`config.mk`:
```
export PLATFORM = asap7
export DESIGN_NAME = y_phase_sequencer
export DESIGN_NICKNAME = d
export VERILOG_FILES = /design/src/rtl/y_phase_sequencer.sv
export SDC_FILE = /design/constraint.sdc
export NUM_CORES = 1
export LEC_CHECK = 0
export BUFFER_PORTS_ARGS = -buffer_cell BUFx4_ASAP7_75t_R
export CORE_MARGIN = 1.2
export CORE_UTILIZATION = 64
export CORNER = BC
export DETAILED_ROUTE_END_ITERATION = 8
export PLACE_DENSITY_LB_ADDON = 0.08
export SLEW_MARGIN = 0
export SYNTH_ARGS = -nofsm -noshare
export SYNTH_HDL_FRONTEND = slang
export SYNTH_SLANG_ARGS = --single-unit
```
`constraint.sdc`:
```
# times in ps, capacitances in fF
create_clock -name clk -period 380 [get_ports clk]
set_input_delay 57 -clock clk [delete_from_list [all_inputs] [get_ports clk]]
set_output_delay 57 -clock clk [all_outputs]
set_load 10 [all_outputs]
```
`src/rtl/y_phase_sequencer.sv`:
```
// Phase sequencer that grants the shared Y SRAM bus to compute, write and integrate
// in turn, with idle turnaround gaps, iteration counting and per-phase timeouts.
module y_phase_sequencer #(
    parameter int ITER_W      = 8,
    parameter int GAP_CYC     = 1,
    parameter int TIMEOUT_CYC = 1024
) (
    input  logic              clk,
    input  logic              reset,
    input  logic              in_start,
    input  logic [ITER_W-1:0] in_iterLimit,
    input  logic              in_computeDone,
    input  logic              in_writeDone,
    input  logic              in_integrateDone,
    input  logic              in_converged,
    output logic              op_yComputeModuleEnable,
    output logic              op_yWriteModuleEnable,
    output logic              op_integrateModEnable,
    output logic              op_busy,
    output logic              op_done,
    output logic [ITER_W-1:0] op_iterCount,
    output logic              op_timeout
);

    localparam int WAIT_W = (TIMEOUT_CYC > 2) ? $clog2(TIMEOUT_CYC) : 1;
    localparam logic [WAIT_W-1:0] WAIT_LAST = WAIT_W'(TIMEOUT_CYC - 1);
    localparam logic [3:0] GAP_LAST = 4'(GAP_CYC - 1);

    typedef enum logic [2:0] {
        IDLE,
        COMPUTE,
        WRITE,
        INTEGRATE,
        GAP,
        FINISH
    } seqState_t;

    seqState_t         state, stateNxt;
    seqState_t         nextPhase, nextPhaseNxt;
    logic [3:0]        gapCnt, gapCntNxt;
    logic [WAIT_W-1:0] waitCnt, waitCntNxt;
    logic [ITER_W-1:0] iterLimit, iterLimitNxt;
    logic [ITER_W-1:0] iterCountNxt;
    logic [ITER_W-1:0] iterCountInc;
    logic              timeoutNxt;
    logic              waitExpired;

    function automatic logic [ITER_W-1:0] satInc(input logic [ITER_W-1:0] v);
        return (&v) ? v : v + 1'b1;
    endfunction

    assign iterCountInc = satInc(op_iterCount);
    assign waitExpired  = (waitCnt == WAIT_LAST);

    always_comb begin
        stateNxt     = state;
        nextPhaseNxt = nextPhase;
        gapCntNxt    = gapCnt;
        waitCntNxt   = waitCnt + 1'b1;
        iterLimitNxt = iterLimit;
        iterCountNxt = op_iterCount;
        timeoutNxt   = op_timeout;
        case (state)
            IDLE: begin
                waitCntNxt = '0;
                if (in_start) begin
                    iterLimitNxt = (in_iterLimit == '0) ? ITER_W'(1) : in_iterLimit;
                    iterCountNxt = '0;
                    timeoutNxt   = 1'b0;
                    stateNxt     = COMPUTE;
                end
            end
            COMPUTE: begin
                if (in_computeDone) begin
                    stateNxt     = GAP;
                    nextPhaseNxt = WRITE;
                    gapCntNxt    = '0;
                    waitCntNxt   = '0;
                end else if (waitExpired) begin
                    stateNxt   = IDLE;
                    timeoutNxt = 1'b1;
                    waitCntNxt = '0;
                end
            end
            WRITE: begin
                if (in_writeDone) begin
                    stateNxt     = GAP;
                    nextPhaseNxt = INTEGRATE;
                    gapCntNxt    = '0;
                    waitCntNxt   = '0;
                end else if (waitExpired) begin
                    stateNxt   = IDLE;
                    timeoutNxt = 1'b1;
                    waitCntNxt = '0;
                end
            end
            INTEGRATE: begin
                // Convergence is only meaningful alongside the integrate handshake.
                if (in_integrateDone) begin
                    iterCountNxt = iterCountInc;
                    waitCntNxt   = '0;
                    if (in_converged || (iterCountInc == iterLimit)) begin
                        stateNxt = FINISH;
                    end else begin
                        stateNxt     = GAP;
                        nextPhaseNxt = COMPUTE;
                        gapCntNxt    = '0;
                    end
                end else if (waitExpired) begin
                    stateNxt   = IDLE;
                    timeoutNxt = 1'b1;
                    waitCntNxt = '0;
                end
            end
            GAP: begin
                waitCntNxt = '0;
                if (gapCnt == GAP_LAST) begin
                    stateNxt  = nextPhase;
                    gapCntNxt = '0;
                end else begin
                    gapCntNxt = gapCnt + 1'b1;
                end
            end
            FINISH: begin
                waitCntNxt = '0;
                stateNxt   = IDLE;
            end
            default: begin
                waitCntNxt = '0;
                stateNxt   = IDLE;
            end
        endcase
    end

    // Outputs are decoded from the next state so every flag is a flop.
    always_ff @(posedge clk or negedge reset) begin
        if (!reset) begin
            state                   <= IDLE;
            nextPhase               <= IDLE;
            gapCnt                  <= '0;
            waitCnt                 <= '0;
            iterLimit               <= '0;
            op_iterCount            <= '0;
            op_timeout              <= 1'b0;
            op_yComputeModuleEnable <= 1'b0;
            op_yWriteModuleEnable   <= 1'b0;
            op_integrateModEnable   <= 1'b0;
            op_busy                 <= 1'b0;
            op_done                 <= 1'b0;
        end else begin
            state                   <= stateNxt;
            nextPhase               <= nextPhaseNxt;
            gapCnt                  <= gapCntNxt;
            waitCnt                 <= waitCntNxt;
            iterLimit               <= iterLimitNxt;
            op_iterCount            <= iterCountNxt;
            op_timeout              <= timeoutNxt;
            op_yComputeModuleEnable <= (stateNxt == COMPUTE);
            op_yWriteModuleEnable   <= (stateNxt == WRITE);
            op_integrateModEnable   <= (stateNxt == INTEGRATE);
            op_busy                 <= (stateNxt != IDLE);
            op_done                 <= (stateNxt == FINISH);
        end
    end

endmodule

```
==> out/metrics.yaml, run 1 <==
status: "finished clean"
io_pins: 29
start_util_pct: 66.6
slew_viol_final: 0
clock_path_buffers: 2
multi_input_area_um2: 17.2
ir_worst_vdd_uv: 4270
worstSetupStartpoint: "op_iterCount[0]"
root_buffer: "BUFx2"
drtAntennaViolNets: 0
holdBufCountCts: 0
regToRegEndpoint: "op_busy"
synth_cell_types: 35
power_leakage_nw: 20.2
first_iter_violations: 63
reg2reg_from: "op_iterCount[0]"
synth-seq-cells: 41
design.core.area_um2: 53.9
clock_skew_ps: 4.54
syn2layout_area_growth_pct: 14.4
n_fill_cell: 295
avgSynthCellArea_um2: 0.140
worstMarginPinSlew_ps: 98.4
timing.final.crit_period_ps: 284
start_kind: "register"
first_global_vias: 2222
rows: 27
diodes: 0
grt_max_degree: 42
clock-sinks: 41
synth_cells: 256
clk_pin_slew_worst_paths_ps: 32
dpl.hpwl_um: 459
final_util_pct: 76.2
power_density_mw_per_mm2: 14400
grt.overflow.total: 0
crit_arrival_ps: 322
cts_resized: 0
die_area_um2: 97.8
die_x_um: 9.89
finalCritPeriodShare_pct: 74.8
drive_above_1_share_pct: 29.2
setup_violations: 0
die_h_um: 9.89
seq_area_um2: 15.5
rrSetupSlack_ps: 96
cp-end-kind: "register"
crit_path_end: "op_busy"
clk_latency_ps: 42
syn_area_um2: 35.9
first_pass_iters: 4
tns_ps: 0
grt_setup_unrepaired: "no"
drt-vias-per-instance: 6.55
routedWlPerCell_um: 1.66
cts_buffers: 5
port_buffers: 28
nets: 329
drcViolationCount: 0
synth-main-ff-cell: "DFFASRHQNx1"
grt.total_usage_pct: 8.01
path_max_fanout: 15
async_flop_share_pct: 100
yosysSeqAreaShare_pct: 43.3
htreeDepth: 2
num_vias: 2418
gp_congestion: 0.553
grt_pass1_wl_mm: 1.03
cts_tree: "done"
max_cap_viol_count: 0
finalHoldViolations: 0
critPathKind: "register to register"
min_path_type: "primary input to async pin"
fmax_mhz: 3520
worstPathRequired_ps: 418
synth-warning-count: 1
relSlewSlack_pct: 69.3
cts_setup_buffers: 0
rr_worst_depth: 7
drt-total-wl_um: 612
==> worst min path at each step <==
stage,startpoint,endpoint,slack (ps),cells after the start
2_1_floorplan,nextPhase[1],nextPhase[1],37,1
3_3_place_gp,waitCnt[9],waitCnt[9],39,1
3_5_place_dp,nextPhase[1],nextPhase[1],39,1
4_1_cts,reset,waitCnt[6],25,1
5_1_grt,reset,waitCnt[6],19,1
6_report,reset,waitCnt[6],19,1
==> cell families after synthesis <==
family	share of synthesized area, %
and+or+nand+nor	22.9
AOI/OAI and AO/OA	20.2
buffers and inverters	8.65
DFF	43.3
xor gates and xnor gates	4.91
other	0.122
==> cells in the mapped netlist, types with 9 or more instances <==
cell / instances / area (um^2)
DFFASRHQNx1: 41 / 15.5
INVx1: 34 / 1.49
AO21x1: 17 / 1.49
AND3x1: 16 / 1.40
OR3x1: 16 / 1.40
AND2x2: 15 / 1.31
OAI21x1: 14 / 1.63
BUFx2: 11 / 0.802
NAND2x1: 11 / 0.962
OA21x2: 11 / 1.12
NOR2x1: 10 / 0.875
XNOR2x2: 9 / 1.44
==> area by class of cell <==
class | count | area share [%]
tap | 54 | 3.83
multi-input combinational | 163 | 41.9
timing repair buffer | 28 | 6.96
sequential | 41 | 37.8
tie | 41 | 4.36
clock buffer | 5 | 0.887
inverter | 34 | 3.62
clock inverter | 3 | 0.603
==> metrics by stage <==
step	area, um^2	total power, mW	std cells	setup WS [ps]	hold slack [ps]
2_1_floorplan	37.7	0.485	296	125	37.2
3_3_place_gp	40.5	0.509	361	105	38.6
3_5_place_dp	40.5	0.510	361	102	39.0
4_1_cts	41.1	0.590	369	98.4	25.1
5_1_grt	41.1	0.611	369	89.3	18.6
6_report	41.1	0.591	369	95.8	19.3
==> placed cells by master (no fill, tap or decap), types with 7 or more instances in the layout <==
| master | instances |
|---|---|
| AND3x1 | 16 |
| NOR2x1 | 10 |
| OAI21x1 | 14 |
| OA21x2 | 11 |
| AOI21x1 | 7 |
| AND2x2 | 15 |
| NAND2x1 | 11 |
| TIEHIx1 | 41 |
| XNOR2x2 | 9 |
| AO21x1 | 17 |
| BUFx4 | 28 |
| INVx1 | 34 |
| OR3x1 | 16 |
| DFFASRHQNx1 | 41 |
==> layer usage <==
layer / up-vias / wire length, um / track usage [%]
M6: 0 / 0 / 0
M5: 0 / 17 / 2.14
M1: 931 / - / -
M2: 1314 / 237 / 19.3
M7: - / 0 / 0
M4: 20 / 63 / 2.75
M3: 153 / 293 / 15.1
==> flip-flops by register name, indices dropped and copies added, names as in the netlist, 2 cells and up <==
name and cells:
gapCnt 4, waitCnt 10, op_iterCount 8, nextPhase 2, state 3, iterLimit 8
==> power by group <==
| part | switching [mW] | internal (mW) | total, mW |
|---|---|---|---|
| logic | 0.163 | 0.136 | 0.299 |
| clock network | 0.0592 | 0.0233 | 0.0825 |
| registers | 0.0392 | 0.170 | 0.209 |
==> critical path, cell delays in order, from the launching register on <==
cell and delay (ps):
DFFASRHQNx1 70, OR4x2 60, OR2x4 33, AO21x1 16
OA211x2 27, AO31x2 21, AO21x1 25, OR3x2 27
Note: power is estimated with default switching activity, not from simulation.
==> run 2: changes to the inputs <==
--- a/config.mk
+++ b/config.mk
@@ -7,7 +7,7 @@
 export LEC_CHECK = 0
 export BUFFER_PORTS_ARGS = -buffer_cell BUFx4_ASAP7_75t_R
 export CORE_MARGIN = 1.2
-export CORE_UTILIZATION = 64
+export CORE_UTILIZATION = 59
 export CORNER = BC
 export DETAILED_ROUTE_END_ITERATION = 8
 export PLACE_DENSITY_LB_ADDON = 0.08
==> constraint.sdc (replaced) <==
# times in ps, capacitances in fF
create_clock -name clk -period 269 [get_ports clk]
set_input_delay 40.35 -clock clk [delete_from_list [all_inputs] [get_ports clk]]
set_output_delay 40.35 -clock clk [all_outputs]
set_load 10 [all_outputs]
==> out/metrics.yaml, run 2 (synthesis gave the netlist of run 1 again) <==
routedWlPerCell_um: 1.69
drive_above_1_share_pct: 31.6
tns_ps: 0
drt-vias-per-instance: 6.47
dpl.hpwl_um: 494
grt.total_usage_pct: 8.16
critPathBufInv: 0
drtAntennaViolNets: 0
crit_path_end: "op_busy"
slew_viol_final: 0
die_x_um: 10.2
final_cell_mix: "DFFASRHQNx1, TIEHIx1, INVx1"
critical_path.max_stage_delay_ps: 53
timing.final.crit_period_ps: 261
syn2layout_area_growth_pct: 18.0
clock_skew_ps: 4.26
setup_violations: 0
path_depth: 7
crit_top_cell: "OR3x1"
drt-total-wl_um: 644
fin_ws_ps: 7.76
nets: 340
drcViolationCount: 0
finalCritPeriodShare_pct: 97.1
place_area_um2: 41.5
reg2reg_from: "waitCnt[2]"
cts_tree: "done"
start_kind: "register"
gp_congestion: 0.571
largest_register: "waitCnt"
design.core.area_um2: 58.4
power_leakage_nw: 22.0
clk_latency_ps: 41
largest_reg_flops: 10
regToRegEndpoint: "op_busy"
grt_max_degree: 42
clock_path_buffers: 2
diodes: 0
clock-sinks: 41
die_area_um2: 104
use_m3_pct: 15.4
root_buffer: "BUFx2"
finalHoldViolations: 0
grt_use_m4_pct: 2.71
grt.overflow.total: 0
fmax_mhz: 3830
crit_arrival_ps: 299
final_util_pct: 72.6
io_pins: 29
rows: 28
crit_family: "simple AND/OR/NAND/NOR gates"
cts_resized: 0
status: "finished clean"
port_buffers: 28
busiest_layer: "M2"
path_max_fanout: 6
start_util_pct: 61.5
htreeDepth: 2
m2_usage_pct: 19.3
cp_slowest_cell: "DFFASRHQNx1"
worstPathRequired_ps: 307
first_iter_violations: 61
clk_pin_slew_worst_paths_ps: 29
max_cap_viol_count: 0
min_path_type: "primary input to async pin"
critPathKind: "register to register"
die_h_um: 10.2
cts_setup_buffers: 0
finalPower_mw: 0.881
first_pass_iters: 4
num_vias: 2470
rrSetupSlack_ps: 8
rr_worst_depth: 7
reg_top3: "waitCnt x10, iterLimit x8, op_iterCount x8"
postLayoutCellArea_um2: 42.4
cp-end-kind: "register"
holdBufCountCts: 0
relSlewSlack_pct: 76.2
path_cells: "OR5x1, OR3x1, OR3x1, OR2x2, AO221x1, AO21x1, OR3x2"
power_density_mw_per_mm2: 20800
ir_worst_vdd_uv: 4700
grt_setup_unrepaired: "no"
worstSetupStartpoint: "waitCnt[2]"
first_global_vias: 2300
worstMarginPinSlew_ps: 76.1
cts_buffers: 5
grt_pass1_wl_mm: 1.08
pre_cts_ws_ps: 13.3
run 2: cell count changes in the layout (fill, tap and decap cells not counted):
cell and change:
BUFx8 +1, BUFx12 +1, INVx3 -2, BUFx3 +11
run 2: how the worst min path moves through the flow:
| stage | start | end | depth (start not counted) |
|---|---|---|---|
| floorplan | reset | gapCnt[0] | 0 |
| global placement | nextPhase[1] | nextPhase[1] | 1 |
| detailed placement | nextPhase[1] | nextPhase[1] | 1 |
| CTS | reset | waitCnt[5] | 1 |
| global route | reset | waitCnt[4] | 1 |
| finish | reset | waitCnt[4] | 1 |
run 2: stage by stage:
step           cells  hold WS, ps
4_1_cts          382         8.75
5_1_grt          382         4.54
3_3_place_gp     374         38.5
2_1_floorplan    296         23.4
3_5_place_dp     374         40.5
6_report         382         7.51
run 2: final cells by class:
| class | count | area [um^2] |
|---|---|---|
| clock buffers | 7 | 0.773 |
| clock inverters | 1 | 0.102 |
| fillers | 320 | 16.0 |
| inverters | 34 | 1.49 |
| multi-input cells | 163 | 17.2 |
| flip-flops and latches | 41 | 15.5 |
| well taps | 56 | 1.63 |
| tie cells | 41 | 1.79 |
| repair buffers | 39 | 3.82 |
run 2: report_power, final:
part	internal [mW]	switching, mW
clock network	0.0706	0.0804
registers	0.240	0.0416
logic	0.203	0.246
run 2: layer usage:
metal,vias up,wire (um)
M1,953,-
M2,1319,246
M3,179,300
M4,19,77
M5,0,20
M6,0,0
M7,-,0
run 2: worst register-to-register path: cells and delay by family, from the launching register on:
| family | cells | stage delay (ps) |
|---|---|---|
| simple gates | 5 | 159 |
| compound gates | 2 | 48 |
| flops | 1 | 53 |
==> run 3: changes to the inputs <==
--- a/config.mk
+++ b/config.mk
@@ -6,6 +6,7 @@
 export NUM_CORES = 1
 export LEC_CHECK = 0
 export BUFFER_PORTS_ARGS = -buffer_cell BUFx4_ASAP7_75t_R
+export CORE_ASPECT_RATIO = 0.5
 export CORE_MARGIN = 1.2
 export CORE_UTILIZATION = 59
 export CORNER = BC
==> out/metrics.yaml, run 3 (synthesis gave the netlist of run 1 again) <==
status: "finished clean"
dp.cells: 358
design.core.area_um2: 56.2
relSlewSlack_pct: 74.1
grt.overflow.total: 0
die_x_um: 13.4
start_util_pct: 63.9
finalCritPeriodShare_pct: 96.4
reg_top3: "waitCnt x10, iterLimit x8, op_iterCount x8"
num_vias: 2506
grt_max_degree: 42
worstPathRequired_ps: 310
finalHoldViolations: 0
first_iter_violations: 53
power_density_mw_per_mm2: 21300
htreeDepth: 2
clock-sinks: 41
first_pass_iters: 3
setup_violations: 0
cts_tree: "done"
largest_reg_flops: 10
seq_area_um2: 15.5
rr_worst_depth: 7
pre_cts_ws_ps: 12.0
grt.total_usage_pct: 7.67
fin_ws_ps: 9.57
routedWlPerCell_um: 1.72
start_kind: "register"
path_max_fanout: 6
reg2reg_from: "waitCnt[2]"
holdBufCountCts: 0
crit_path_end: "op_busy"
drt-vias-per-instance: 6.85
rrSetupSlack_ps: 10
worstSetupStartpoint: "waitCnt[2]"
cts_setup_buffers: 0
regToRegEndpoint: "op_busy"
crit_arrival_ps: 301
worstMarginPinSlew_ps: 83.0
root_buffer: "BUFx4"
timing.final.crit_period_ps: 259
cp-end-kind: "register"
die_h_um: 7.92
diodes: 0
cts_resized: 0
drcViolationCount: 0
power_leakage_nw: 22.4
slew_viol_final: 0
syn2layout_area_growth_pct: 17.2
max_cap_viol_count: 0
grt_pass1_wl_mm: 1.06
clock_skew_ps: 2.58
rows: 19
final_cell_mix: "DFFASRHQNx1, TIEHIx1, INVx1"
n_fill_cell: 280
tns_ps: 0
dpl.hpwl_um: 485
place_area_um2: 41.1
fmax_mhz: 3850
nets: 342
cts_buffers: 5
postLayoutCellArea_um2: 42.1
critPathKind: "register to register"
min_path_type: "primary input to async pin"
final_util_pct: 74.9
largest_register: "waitCnt"
io_pins: 29
die_area_um2: 106
clk_latency_ps: 43
drive_above_1_share_pct: 32.0
grt_setup_unrepaired: "no"
fin_cells: 366
gp_congestion: 0.566
clk_pin_slew_worst_paths_ps: 20
first_global_vias: 2373
multi_input_area_um2: 17.2
port_buffers: 28
clock_path_buffers: 2
finalPower_mw: 0.897
ir_worst_vdd_uv: 10300
drtAntennaViolNets: 0
hold_ws_ps: 5.78
drt-total-wl_um: 629
-- run 3: changes by cell type in the layout (fill, tap and decap cells not counted), sizes merged --
cell and change:
BUF +1, INV +1
-- run 3: worst min-delay path by stage --
stage,startpoint,endpoint,slack (ps)
final,reset,op_iterCount[5],6
after global routing,reset,op_iterCount[7],5
after CTS,reset,op_iterCount[6],8
after detailed placement,nextPhase[1],nextPhase[1],39
after global placement,nextPhase[1],nextPhase[1],38
after floorplan,reset,gapCnt[0],23
-- run 3: layer usage --
metal / routed length, um / track usage (%) / vias to the layer above
M5: 24 / 2.11 / 0
M2: 229 / 17.4 / 1344
M7: 0 / 0 / -
M3: 300 / 15.4 / 177
M4: 75 / 2.57 / 28
M1: - / - / 957
M6: 0 / 0 / 0
-- run 3: layout make-up --
cell class	instances	area share, %
Sequential cell	41	36.9
Inverter	34	3.53
Tie cell	41	4.26
Clock inverter	2	0.485
Tap cell	38	2.63
Timing Repair Buffer	41	9.49
Clock buffer	6	1.77
Multi-Input combinational cell	163	40.9
-- run 3: power by group --
| part | leakage [nW] | internal [mW] | total, mW | switching [mW] |
|---|---|---|---|---|
| clock | 0.772 | 0.0759 | 0.161 | 0.0854 |
| sequential | 4.34 | 0.241 | 0.277 | 0.0365 |
| combinational | 17.3 | 0.206 | 0.459 | 0.253 |
| total | 22.4 | 0.522 | 0.897 | 0.375 |
-- run 3: worst max-delay path, stage by stage (launching register included) --
cell and delay (ps):
DFFASRHQNx1 51, OR5x1 45, OR3x1 32, OR3x1 29, OR2x2 24, AO221x1 22
AO21x1 25, OR3x2 28
